File: src/rtl/regfile_pkg.sv
// Shared constants, grant-source encoding and the register-number decoder
// used by the register-file controller.
package regfile_pkg;

  localparam int NREG = 16;
  localparam int DW   = 16;
  localparam int RW   = 4;

  localparam logic [RW-1:0] REG_ZERO = 4'd0;

  typedef enum logic {
    SRC_WB = 1'b0,
    SRC_LD = 1'b1
  } src_e;

  function automatic logic [NREG-1:0] onehot(input logic [RW-1:0] idx);
    return {{(NREG-1){1'b0}}, 1'b1} << idx;
  endfunction

endpackage

File: src/rtl/rr_arb2.sv
// Two-requester round-robin arbiter: req[0]/gnt[0] is writeback, req[1]/gnt[1]
// is load return; on a conflict the source that did not win last time wins.
module rr_arb2
  import regfile_pkg::*;
(
  input  logic       clk,
  input  logic       rst,
  input  logic [1:0] req,
  output logic [1:0] gnt
);

  src_e r_last_grant;

  // Grant selection from the request pair and the last winner
  always_comb begin
    gnt = 2'b00;
    case (req)
      2'b01:   gnt = 2'b01;
      2'b10:   gnt = 2'b10;
      2'b11:   gnt = (r_last_grant == SRC_LD) ? 2'b01 : 2'b10;
      default: gnt = 2'b00;
    endcase
  end

  // Pointer follows every grant; reset favours writeback on the first conflict
  always_ff @(posedge clk) begin
    if (rst) begin
      r_last_grant <= SRC_LD;
    end else if (gnt[0]) begin
      r_last_grant <= SRC_WB;
    end else if (gnt[1]) begin
      r_last_grant <= SRC_LD;
    end else begin
      r_last_grant <= r_last_grant;
    end
  end

endmodule

File: src/rtl/regfile_ctrl.sv
// Register-file controller: read/write decode, write-port arbitration between
// writeback and load return, pending-write scoreboard and same-cycle bypass.
module regfile_ctrl
  import regfile_pkg::*;
(
  input  logic            clk,
  input  logic            rst,
  input  logic            rd_en1,
  input  logic [RW-1:0]   rs1,
  input  logic            rd_en2,
  input  logic [RW-1:0]   rs2,
  output logic [NREG-1:0] ReadEnable1,
  output logic [NREG-1:0] ReadEnable2,
  input  logic [DW-1:0]   Bitline1,
  input  logic [DW-1:0]   Bitline2,
  output logic [DW-1:0]   rdata1,
  output logic [DW-1:0]   rdata2,
  input  logic            wb_valid,
  input  logic [RW-1:0]   wb_reg,
  input  logic [DW-1:0]   wb_data,
  output logic            wb_ready,
  input  logic            ld_valid,
  input  logic [RW-1:0]   ld_reg,
  input  logic [DW-1:0]   ld_data,
  output logic            ld_ready,
  input  logic            issue_valid,
  input  logic [RW-1:0]   issue_reg,
  output logic [NREG-1:0] WriteReg,
  output logic [DW-1:0]   D,
  output logic            hazard
);

  logic [1:0]      w_gnt;
  logic            w_any_gnt;
  logic [RW-1:0]   w_g_reg;
  logic [DW-1:0]   w_g_data;
  logic            w_bypass1;
  logic            w_bypass2;
  logic            w_hazard;
  logic [NREG-1:0] w_pending_nxt;
  logic [NREG-1:0] r_pending;

  rr_arb2 u_arb (
    .clk (clk),
    .rst (rst),
    .req ({ld_valid, wb_valid}),
    .gnt (w_gnt)
  );

  // Select the granted source's destination and data
  always_comb begin
    w_any_gnt = w_gnt[0] | w_gnt[1];
    if (w_gnt[0]) begin
      w_g_reg  = wb_reg;
      w_g_data = wb_data;
    end else if (w_gnt[1]) begin
      w_g_reg  = ld_reg;
      w_g_data = ld_data;
    end else begin
      w_g_reg  = REG_ZERO;
      w_g_data = {DW{1'b0}};
    end
  end

  // Bypass and hazard detection; register 0 is never pending nor forwarded
  always_comb begin
    w_bypass1 = w_any_gnt && (w_g_reg != REG_ZERO) && (w_g_reg == rs1);
    w_bypass2 = w_any_gnt && (w_g_reg != REG_ZERO) && (w_g_reg == rs2);
    w_hazard  = (rd_en1 & r_pending[rs1] & ~w_bypass1) |
                (rd_en2 & r_pending[rs2] & ~w_bypass2);
  end

  // Scoreboard next state: a new issue overrides a same-cycle load clear
  always_comb begin
    w_pending_nxt = r_pending;
    if (w_gnt[1]) begin
      w_pending_nxt[ld_reg] = 1'b0;
    end else begin
      w_pending_nxt = w_pending_nxt;
    end
    if (issue_valid && (issue_reg != REG_ZERO)) begin
      w_pending_nxt[issue_reg] = 1'b1;
    end else begin
      w_pending_nxt = w_pending_nxt;
    end
  end

  // Pending-write scoreboard register
  always_ff @(posedge clk) begin
    if (rst) begin
      r_pending <= {NREG{1'b0}};
    end else begin
      r_pending <= w_pending_nxt;
    end
  end

  // Output drive; everything is held at zero while reset is asserted
  always_comb begin
    wb_ready    = 1'b0;
    ld_ready    = 1'b0;
    WriteReg    = {NREG{1'b0}};
    D           = {DW{1'b0}};
    ReadEnable1 = {NREG{1'b0}};
    ReadEnable2 = {NREG{1'b0}};
    rdata1      = {DW{1'b0}};
    rdata2      = {DW{1'b0}};
    hazard      = 1'b0;
    if (!rst) begin
      wb_ready = w_gnt[0];
      ld_ready = w_gnt[1];
      D        = w_g_data;
      if (w_any_gnt && (w_g_reg != REG_ZERO)) begin
        WriteReg = onehot(w_g_reg);
      end else begin
        WriteReg = {NREG{1'b0}};
      end
      if (rd_en1) begin
        ReadEnable1 = onehot(rs1);
        if (rs1 == REG_ZERO) begin
          rdata1 = {DW{1'b0}};
        end else if (w_bypass1) begin
          rdata1 = w_g_data;
        end else begin
          rdata1 = Bitline1;
        end
      end else begin
        ReadEnable1 = {NREG{1'b0}};
        rdata1      = {DW{1'b0}};
      end
      if (rd_en2) begin
        ReadEnable2 = onehot(rs2);
        if (rs2 == REG_ZERO) begin
          rdata2 = {DW{1'b0}};
        end else if (w_bypass2) begin
          rdata2 = w_g_data;
        end else begin
          rdata2 = Bitline2;
        end
      end else begin
        ReadEnable2 = {NREG{1'b0}};
        rdata2      = {DW{1'b0}};
      end
      hazard = w_hazard;
    end else begin
      hazard = 1'b0;
    end
  end

endmodule

File: config.mk
export PLATFORM = asap7
export DESIGN_NAME = regfile_ctrl
export DESIGN_NICKNAME = d
export VERILOG_FILES = /design/src/rtl/regfile_pkg.sv /design/src/rtl/rr_arb2.sv /design/src/rtl/regfile_ctrl.sv
export SDC_FILE = /design/constraint.sdc
export NUM_CORES = 1
export LEC_CHECK = 0
export BUFFER_PORTS_ARGS = -buffer_cell BUFx2_ASAP7_75t_R
export CAP_MARGIN = 20
export CELL_PAD_IN_SITES_DETAIL_PLACEMENT = 1
export CELL_PAD_IN_SITES_GLOBAL_PLACEMENT = 1
export CORE_UTILIZATION = 35
export CORNER = WC
export DETAILED_ROUTE_END_ITERATION = 7
export HOLD_SLACK_MARGIN = 10.0
export PLACE_DENSITY = 0.93
export SYNTH_ARGS = -nofsm -noshare
export SYNTH_HDL_FRONTEND = slang
export SYNTH_SLANG_ARGS = --single-unit
File: constraint.sdc
# times in ps, capacitances in fF
create_clock -name clk -period 1034 [get_ports clk]
set_input_delay 258.5 -clock clk [delete_from_list [all_inputs] [get_ports clk]]
set_output_delay 258.5 -clock clk [all_outputs]
set_load 0.5 [all_outputs]
==> metrics.cfg, run 1 <==
[placement]
place_hpwl_um = 1323
pre_cts_ws_ps = 26.33
gp_congestion = 0.5870
dpl_cell_area_um2 = 58.67
io_buffers = 188

[sta]
hold_viol_final = 0
fin_skew_ps = 3.829
rsz0062_at_grt = no
worst_pin_slew_ps = 178.0
min_period_ps = 1011
fmax_ghz = 0.9890
final.setup.worst_slack_ps = 22.92
drv_slew = 0
slew_headroom_pct = 44.39
period_share_pct = 97.78
setup-tns-final_ps = 0
setup_viol = 0

[route]
via_count = 4786
dr.pass1.iters = 3
ant_nets = 0
routed_via_density = 7.490
drc_errors = 0
drt-initial-drc-count = 102
wl_per_cell_um = 2.424
drt_wl_total_um = 1549

[synth]
syn_avg_cell_area_um2 = 0.1163
ys_top_cells_by_count = AND3x1, AND2x2, OA211x2
syn-cell-area_um2 = 47.90
yosysWarningCount = 1
async_reset_ff_share_pct = 0
yosys.cell_count.top_type = AND3x1
synth_top_area_share_pct = 15.59
ys.flop_type = DFFHQNx1
syn_nets = 503
ys_ff_latch = 17
synth_cell_type_count = 33
ys_seq_area_share_pct = 10.35
synthTopCellsByArea = AO211x2, DFFHQNx1, OA211x2, AND3x1, AND2x2
netlist_instances = 412
synth_top_cell_by_area = AO211x2

[die]
die-area_um2 = 187.6
start_util_pct = 35.37
rows = 43
coreArea_um2 = 135.4
die_w_um = 13.70
die_h_um = 13.70
boundaryPins = 190

[critical_path]
endpoint_kind = primary output
arrival_ps = 753
worstPathRequired_ps = 776
crit_type = in2out
crit_path_start_kind = input port
critPathMaxFanout = 16

[power]
p_per_area_nw_per_um2 = 1162
ir_worst_vdd_mv = 0.3881
p_leak_nw = 787.0

[global_routing]
overflow = 0
grt_use_total_pct = 9.530
grt_pass1_wl_um = 2380
grt_pass1_vias = 4507
grt_max_degree = 19

[cells_and_area]
antennaDiodeCount = 0
drive_gt1_share_pct = 61.66
syn2layout_area_growth_pct = 24.05
design_area_um2 = 59.41
layout.nets = 645

[clock_network]
cts-htree-levels = 1
clockBufferDepth = 2
clk_latency_ps = 75
clk_pin_slew_ps = 35
cts_setup_buffers = 0
cts_sinks = 17
cts_hold_buf = 0
cts_buffers = 3
cts_resized = 0
root_buffer = BUFx4
cts_tree = done

[flow_run]
max-cap-violations = 0

[run_status]
status = finished, final reports clean

[hold_path]
hold_path_class = reg2reg

## final cells by class
class,count,area (µm²)
Tie cell,1,0.04374
Clock buffer,4,0.7436
Multi-Input combinational cell,302,35.14
Sequential cell,17,4.957
Timing Repair Buffer,203,14.89
Inverter,26,1.137
Fill cell,974,76.01
Tap cell,86,2.508
## cells in the final DEF, fill, tap and decap left out, types with 5 or more instances in the layout
master	instances
BUFx2	197
AND3x1	47
AND2x2	42
OA211x2	39
AO211x2	32
INVx1	26
AO21x1	23
AO32x1	19
NAND2x1	18
DFFHQNx1	17
AOI21x1	16
NOR2x1	12
OR3x1	10
AND4x1	7
XNOR2x2	6
BUFx3	6
OA21x2	5
## layer usage
| metal | routed length [µm] | track usage [%] | vias up |
|---|---|---|---|
| M1 | - | - | 1787 |
| M7 | 0 | 0 | - |
| M3 | 757 | 19.99 | 379 |
| M5 | 67 | 2.585 | 0 |
| M2 | 552 | 20.66 | 2527 |
| M4 | 172 | 2.747 | 93 |
| M6 | 0 | 0 | 0 |
## kinds of logic (layout without fill, tap and decap cells)
family          Yosys count  in the layout  share of synthesized area [%]
other cells               1              1                        0.09132
buf+inv                  92            233                          16.19
simple gates            144            144                          26.82
compound gates          152            152                          44.54
xor+xnor                  6              6                          2.009
flops                    17             17                          10.35
## report_power, final
part / internal, mW / total, mW / switching, mW
sequential: 0.0158 / 0.0162 / 0.000340
combinational: 0.0167 / 0.0355 / 0.0181
clock: 0.0117 / 0.0174 / 0.00569
## per-stage QoR
| stage | cells | total power [mW] | util (%) | hold slack [ps] |
|---|---|---|---|---|
| CTS | 639 | 0.06912 | 43.87 | 88.55 |
| detailed placement | 635 | 0.05229 | 43.32 | 86.59 |
| global route | 639 | 0.07112 | 43.87 | 92.44 |
| finish | 639 | 0.06904 | 43.87 | 89.10 |
| global placement | 635 | 0.05156 | 43.32 | 87.37 |
| floorplan | 412 | 0.04416 | - | 81.65 |
## worst max-delay path, cell delays in order
cell and delay, ps:
BUFx2 33, INVx1 17, OA21x2 56, AO32x1 66, BUFx2 57, AOI211x1 29
OAI21x1 36, BUFx3 65, AO211x2 61, OA211x2 40, BUFx2 29
## worst paths after layout
path,slack [ps],from,endpoint,depth (start not counted)
hold reg to reg,89,r_pending[0]$_SDFF_PP0_,r_pending[0]$_SDFF_PP0_,1
hold / removal,89,r_pending[0]$_SDFF_PP0_,r_pending[0]$_SDFF_PP0_,1
setup / recovery,23,wb_valid,rdata1[12],11
setup reg to reg,715,u_arb.r_last_grant$_SDFFE_PP1P_,r_pending[3]$_SDFF_PP0_,5
## sequential cells by signal, indices dropped and copies added, names as in the netlist
name / cells
r_pending: 16
u_arb.r_last_grant: 1
Power figures use the tool's default switching activity.
==> inputs of run 2 (changes only) <==
--- a/config.mk
+++ b/config.mk
@@ -13,7 +13,7 @@
 export CORNER = WC
 export DETAILED_ROUTE_END_ITERATION = 7
 export HOLD_SLACK_MARGIN = 10.0
-export PLACE_DENSITY = 0.93
+export PLACE_DENSITY = 0.85
 export SYNTH_ARGS = -nofsm -noshare
 export SYNTH_HDL_FRONTEND = slang
 export SYNTH_SLANG_ARGS = --single-unit
==> run 2 against run 1 <==
Against the previous run:
- critical path depth did not move
- critical path type unchanged
- global-route usage fell by 0.10 points
- first-iteration DRC count fell by 2.9%
- design area fell by 0.17%
- worst setup slack improved by 16 ps
==> metrics.cfg, run 2 (synthesized netlist as in run 1, its figures left out) <==
[die]
start_util_pct = 35.37  ; unchanged
rows = 43  ; unchanged
boundaryPins = 190  ; unchanged
die-area_um2 = 187.6  ; unchanged
die_h_um = 13.70  ; unchanged
coreArea_um2 = 135.4  ; unchanged
die_w_um = 13.70  ; unchanged

[cells_and_area]
largest_reg_flops = 16  ; unchanged
antennaDiodeCount = 0  ; unchanged
layout_common_cells = BUFx2, AND3x1, AND2x2
layout_commonest_cell = BUFx2
layout.nets = 646  ; +0.16%
reg_top3 = r_pending (16), u_arb.r_last_grant (1)
drive_gt1_share_pct = 61.73  ; +0.069 points
syn2layout_area_growth_pct = 23.84
largest-register = r_pending

[power]
ir_worst_vdd_mv = 0.4407  ; +14%
p_per_area_nw_per_um2 = 1081  ; -7.0%
p_leak_nw = 784.0  ; -0.38%

[critical_path]
crit_type = in2out
startpoint = wb_valid
crit_path_start_kind = input port
critPathCapture = rdata2[14]
ff2ff_path_depth = 6  ; +1
endpoint_kind = primary output
r2r_end = r_pending[3]$_SDFF_PP0_
arrival_ps = 737  ; -16 ps
critPathMaxFanout = 16  ; unchanged
worstPathRequired_ps = 776  ; about the same
reg2reg_from = u_arb.r_last_grant$_SDFFE_PP1P_
rrSetupSlack_ps = 677  ; -38 ps

[route]
drc_errors = 0  ; unchanged
wl_m2_um = 556  ; +0.72%
wl_per_cell_um = 2.375  ; -2.0%
drt_wl_total_um = 1520  ; -1.9%
routed_via_density = 7.294  ; -2.6%
via_count = 4668  ; -2.5%
dr.pass1.iters = 4  ; +1
dr_wl_m3_um = 742  ; -2.0%
drt-initial-drc-count = 99  ; -2.9%
ant_nets = 0  ; unchanged
wl_m4_um = 127  ; -26%

[run_status]
status = finished, final reports clean

[sta]
fin_skew_ps = 4.661  ; +0.8317 ps
hold_viol_final = 0  ; unchanged
setup_viol = 0  ; unchanged
drv_slew = 0  ; unchanged
rsz0062_at_grt = no
min_period_ps = 995.3  ; -15.83 ps
slew_headroom_pct = 40.95  ; -3.4 points
fmax_ghz = 1.005  ; +1.6%
final.setup.worst_slack_ps = 38.75  ; +15.83 ps
holdWs_ps = 90.50  ; +1.398 ps
period_share_pct = 96.25  ; -1.5 points
setup-tns-final_ps = 0  ; unchanged
worst_pin_slew_ps = 188.9  ; +10.98 ps

[clock_network]
cts_resized = 0  ; unchanged
clockBufferDepth = 2  ; unchanged
cts-htree-levels = 1  ; unchanged
clk_pin_slew_ps = 32  ; -3 ps
root_buffer = BUFx4
clk_latency_ps = 74  ; about the same
cts_tree = done
cts_buffers = 3  ; unchanged
cts_hold_buf = 0  ; unchanged
cts_sinks = 17  ; unchanged
cts_setup_buffers = 0  ; unchanged

[global_routing]
grt_use_total_pct = 9.427  ; -0.10 points
grt_pass1_vias = 4597  ; +2.0%
grt_max_degree = 20  ; +1
overflow = 0  ; unchanged
grt_pass1_wl_um = 2335  ; -1.9%

[hold_path]
hold_path_class = reg2reg
min-delay-start = r_pending[0]$_SDFF_PP0_

[placement]
io_buffers = 188  ; unchanged
pre_cts_ws_ps = 39.63  ; +13.30 ps
gp_congestion = 0.5813  ; -0.97%
place_hpwl_um = 1305  ; -1.4%

[flow_run]
max-cap-violations = 0  ; unchanged

-- run 2: critical path, stage by stage --
cell and delay (ps):
BUFx2 28, INVx1 15, OA21x2 52, AO32x1 63, BUFx2 53, AND2x2 41, OAI21x1 24, BUFx3 67
AO211x2 62, OA211x2 39, BUFx2 28
-- run 2: how the worst min path moves through the flow --
stage                                         end  slack [ps]  cells after the start
after floorplan           r_pending[0]$_SDFF_PP0_          82                      1
after global placement    r_pending[0]$_SDFF_PP0_          85                      1
after detailed placement  r_pending[0]$_SDFF_PP0_          89                      1
after CTS                 r_pending[0]$_SDFF_PP0_          90                      1
after global routing      r_pending[0]$_SDFF_PP0_          92                      1
final                     r_pending[0]$_SDFF_PP0_          90                      1
-- run 2: metrics by stage --
stage	util [%]	std cells	power [mW]	instance area (µm²)
after floorplan	-	412	0.04416	47.90
after global placement	43.42	636	0.05191	58.80
after detailed placement	43.42	636	0.05258	58.80
after CTS	43.80	640	0.06430	59.31
after global routing	43.80	640	0.06645	59.31
final	43.80	640	0.06412	59.31
-- run 2: where the power goes --
part | switching [mW] | internal [mW] | leakage, nW
clock network | 0.00497 | 0.00725 | 9.19
registers | 0.000330 | 0.0158 | 44.1
logic | 0.0181 | 0.0168 | 731
total | 0.0234 | 0.0399 | 784
-- run 2: per-layer routing --
metal / vias up / GRT usage (%) / share of wire [%]
M7: - / 0 / 0
M6: 0 / 0 / 0
M5: 4 / 3.606 / 6.1
M4: 103 / 2.185 / 8.4
M3: 321 / 19.96 / 49
M2: 2451 / 19.80 / 37
M1: 1789 / - / -
-- run 2: final cells by class --
type | instances | area, µm²
sequential | 17 | 4.957
fill | 975 | 76.11
clock buffer | 4 | 0.5103
tie | 1 | 0.04374
tap | 86 | 2.508
inverter | 26 | 1.137
multi-input combinational | 302 | 35.14
timing repair buffer | 204 | 15.02
==> inputs of run 3 (changes only) <==
--- a/config.mk
+++ b/config.mk
@@ -5,6 +5,7 @@
 export SDC_FILE = /design/constraint.sdc
 export NUM_CORES = 1
 export LEC_CHECK = 0
+export ABC_AREA = 1
 export BUFFER_PORTS_ARGS = -buffer_cell BUFx2_ASAP7_75t_R
 export CAP_MARGIN = 20
 export CELL_PAD_IN_SITES_DETAIL_PLACEMENT = 1
@@ -12,8 +13,10 @@
 export CORE_UTILIZATION = 35
 export CORNER = WC
 export DETAILED_ROUTE_END_ITERATION = 7
+export GPL_ROUTABILITY_DRIVEN = 0
 export HOLD_SLACK_MARGIN = 10.0
 export PLACE_DENSITY = 0.85
+export REMOVE_ABC_BUFFERS = 1
 export SYNTH_ARGS = -nofsm -noshare
 export SYNTH_HDL_FRONTEND = slang
 export SYNTH_SLANG_ARGS = --single-unit
==> run 3 against run 2 <==
Against the previous run:
- non-clock buffer count grew 4
- synthesized cell count grew 15%
- global-route usage grew 0.59 points
- count of clock-buffer cells in the layout is the same
- sequential power is essentially flat
- via count grew 8.5%
- worst hold slack lost 7.0 ps
- worst setup slack lost 25 ps
- largest cell class unchanged
==> metrics.cfg, run 3 <==
[synth]
synth_top_cell_by_area = OAI21x1
ys_top_cells_by_count = INVx1, OAI21x1, AOI21x1
yosys.cell_count.top_type = INVx1
syn-cell-area_um2 = 50.75  ; +6.0%
ys_ff_latch = 17  ; unchanged
ys_seq_area_share_pct = 9.767  ; -0.58 points
yosysWarningCount = 1  ; unchanged
synth_top_area_share_pct = 11.49  ; -4.1 points
ys.flop_type = DFFHQNx1
syn_avg_cell_area_um2 = 0.1068  ; -8.1%
synthTopCellsByArea = OAI21x1, AOI21x1, DFFHQNx1, NAND3x1, AND2x2
synth_cell_type_count = 28  ; -15%
async_reset_ff_share_pct = 0  ; unchanged
netlist_instances = 475  ; +15%

[die]
boundaryPins = 190  ; unchanged
start_util_pct = 35.64  ; +0.27 points
die_h_um = 14.04  ; +2.5%
coreArea_um2 = 142.4  ; +5.2%
rows = 44  ; +2.3%
die_w_um = 14.04  ; +2.5%
die-area_um2 = 197.2  ; +5.1%

[clock_network]
clockBufferDepth = 2  ; unchanged
cts_setup_buffers = 0  ; unchanged
cts_buffers = 3  ; unchanged
cts_resized = 0  ; unchanged
cts_sinks = 17  ; unchanged
cts_hold_buf = 0  ; unchanged
clk_pin_slew_ps = 31  ; about the same
cts_tree = done
root_buffer = BUFx4
clk_latency_ps = 71  ; -3 ps
cts-htree-levels = 1  ; unchanged

[critical_path]
ff2ff_path_depth = 6  ; unchanged
crit_path_start_kind = input port
startpoint = ld_valid
critPathCapture = rdata2[11]
critPathMaxFanout = 11  ; -5
endpoint_kind = primary output
worstPathRequired_ps = 776  ; about the same
r2r_end = r_pending[2]$_SDFF_PP0_
crit_type = in2out
rrSetupSlack_ps = 526  ; -151 ps
path_cells = BUFx2 > NAND2x2 > AOI21x1 > NOR2x2 > NAND2x1 > NAND2x1 > NAND2x1 > NOR2x2 > BUFx2 > NAND3x1 > AOI21x1 > BUFx2
reg2reg_from = u_arb.r_last_grant$_SDFFE_PP1P_
arrival_ps = 762  ; +25 ps
critPathMaxStageDelay_ps = 71  ; +5 ps
worst_path_max_delay_cell = AOI21x1

[cells_and_area]
drive_gt1_share_pct = 43.03  ; -19 points
reg_top3 = r_pending (16), u_arb.r_last_grant (1)
syn2layout_area_growth_pct = 30.48
fin_util_pct = 46.50  ; +2.7 points
layout_common_cells = BUFx2, INVx1, OAI21x1
layout_commonest_cell = BUFx2
fillers = 1079  ; +11%
largest-register = r_pending
layout.nets = 745  ; +15%
largest_reg_flops = 16  ; unchanged
antennaDiodeCount = 0  ; unchanged

[flow_run]
max-cap-violations = 0  ; unchanged

[run_status]
status = finished, final reports clean

[sta]
worst_pin_slew_ps = 182.5  ; -6.430 ps
setup_viol = 0  ; unchanged
drv_slew = 0  ; unchanged
fin_skew_ps = 2.085  ; -2.576 ps
final.setup.worst_slack_ps = 13.76  ; -24.99 ps
period_share_pct = 98.67  ; +2.4 points
min_period_ps = 1020  ; +24.99 ps
hold_viol_final = 0  ; unchanged
fmax_ghz = 0.9802  ; -2.4%
setup-tns-final_ps = 0  ; unchanged
slew_headroom_pct = 42.96  ; +2.0 points

[power]
ir_worst_vdd_mv = 0.3571  ; -19%
p_per_area_nw_per_um2 = 1058  ; -2.1%
p_leak_nw = 829.9  ; +5.9%

[hold_path]
min-delay-start = r_pending[0]$_SDFF_PP0_
hold_path_class = reg2reg

[route]
dr.pass1.iters = 4  ; unchanged
routed_via_density = 6.834  ; -6.3%
wl_per_cell_um = 2.275  ; -4.2%
drc_errors = 0  ; unchanged
drt-initial-drc-count = 114  ; +15%
ant_nets = 0  ; unchanged
drt_wl_total_um = 1686  ; +11%
via_count = 5064  ; +8.5%

[placement]
io_buffers = 188  ; unchanged
pre_cts_ws_ps = 6.880  ; -32.75 ps
place_hpwl_um = 1455  ; +11%

[global_routing]
grt_max_degree = 23  ; +15%
grt_pass1_vias = 4894  ; +6.5%
overflow = 0  ; unchanged
grt_use_total_pct = 10.01  ; +0.59 points
grt_pass1_wl_um = 2525  ; +8.1%

run 3: cell types whose count changed after synthesis, sizes merged, moves of 6 or more:
cell	previous run	this run
NAND3	0	29
AO211	32	0
INV	26	64
BUF	66	34
AOI21	16	46
AOI22	3	17
AND3	47	40
OAI21	3	50
XNOR2	6	0
OA211	39	1
NOR2	12	48
OR3	10	26
run 3: where the power goes:
group	internal, mW	switching [mW]	leakage (nW)
registers	0.0158	0.000379	44.1
clock network	0.00725	0.00471	9.19
logic	0.0161	0.0250	777
run 3: cell families (layout without fill, tap and decap cells):
logic type | Yosys count | count (layout) | share of synthesized area [%]
AOI/OAI and AO/OA | 153 | 153 | 35.68
other | 1 | 1 | 0.08618
DFF | 17 | 17 | 9.767
buffers and inverters | 98 | 276 | 11.58
and+or+nand+nor | 206 | 206 | 42.89
run 3: critical path, delay by kind of cell:
family	cells	cell delay (ps)
and+or+nand+nor	7	262
buffers and inverters	3	140
AOI/OAI and AO/OA	2	93
run 3: metal layers:
metal  vias to the layer above  track usage [%]  wire length, µm
M5                           0            5.301              155
M2                        2603            21.26              587
M6                           0                0                0
M7                           -                0                0
M4                         153            1.943              130
M3                         323            20.19              812
M1                        1985                -                -
run 3: through the flow:
stage / instance area, µm² / std cells / hold slack (ps) / power (mW)
after floorplan: 47.73 / 441 / 75.51 / 0.04309
after global placement: 64.84 / 726 / 79.30 / 0.05746
after detailed placement: 64.84 / 726 / 84.28 / 0.05813
after CTS: 65.35 / 730 / 84.61 / 0.06974
after global routing: 66.22 / 741 / 87.19 / 0.07256
final: 66.22 / 741 / 83.46 / 0.07005
run 3: how the worst min path moves through the flow:
stage                                         end  cells after the start  slack, ps
after floorplan           r_pending[0]$_SDFF_PP0_                      1         76
after global placement    r_pending[0]$_SDFF_PP0_                      1         79
after detailed placement  r_pending[0]$_SDFF_PP0_                      1         84
after CTS                 r_pending[0]$_SDFF_PP0_                      1         85
after global routing      r_pending[0]$_SDFF_PP0_                      1         87
final                     r_pending[0]$_SDFF_PP0_                      1         83
run 3: final cells by class:
type	count	area (µm²)	area share (%)
clock buffer	4	0.5103	0.7706
tie	1	0.04374	0.06605
timing repair buffer	208	15.41	23.27
sequential	17	4.957	7.486
multi-input combinational	359	39.88	60.22
inverter	64	2.858	4.315
tap	88	2.566	3.875
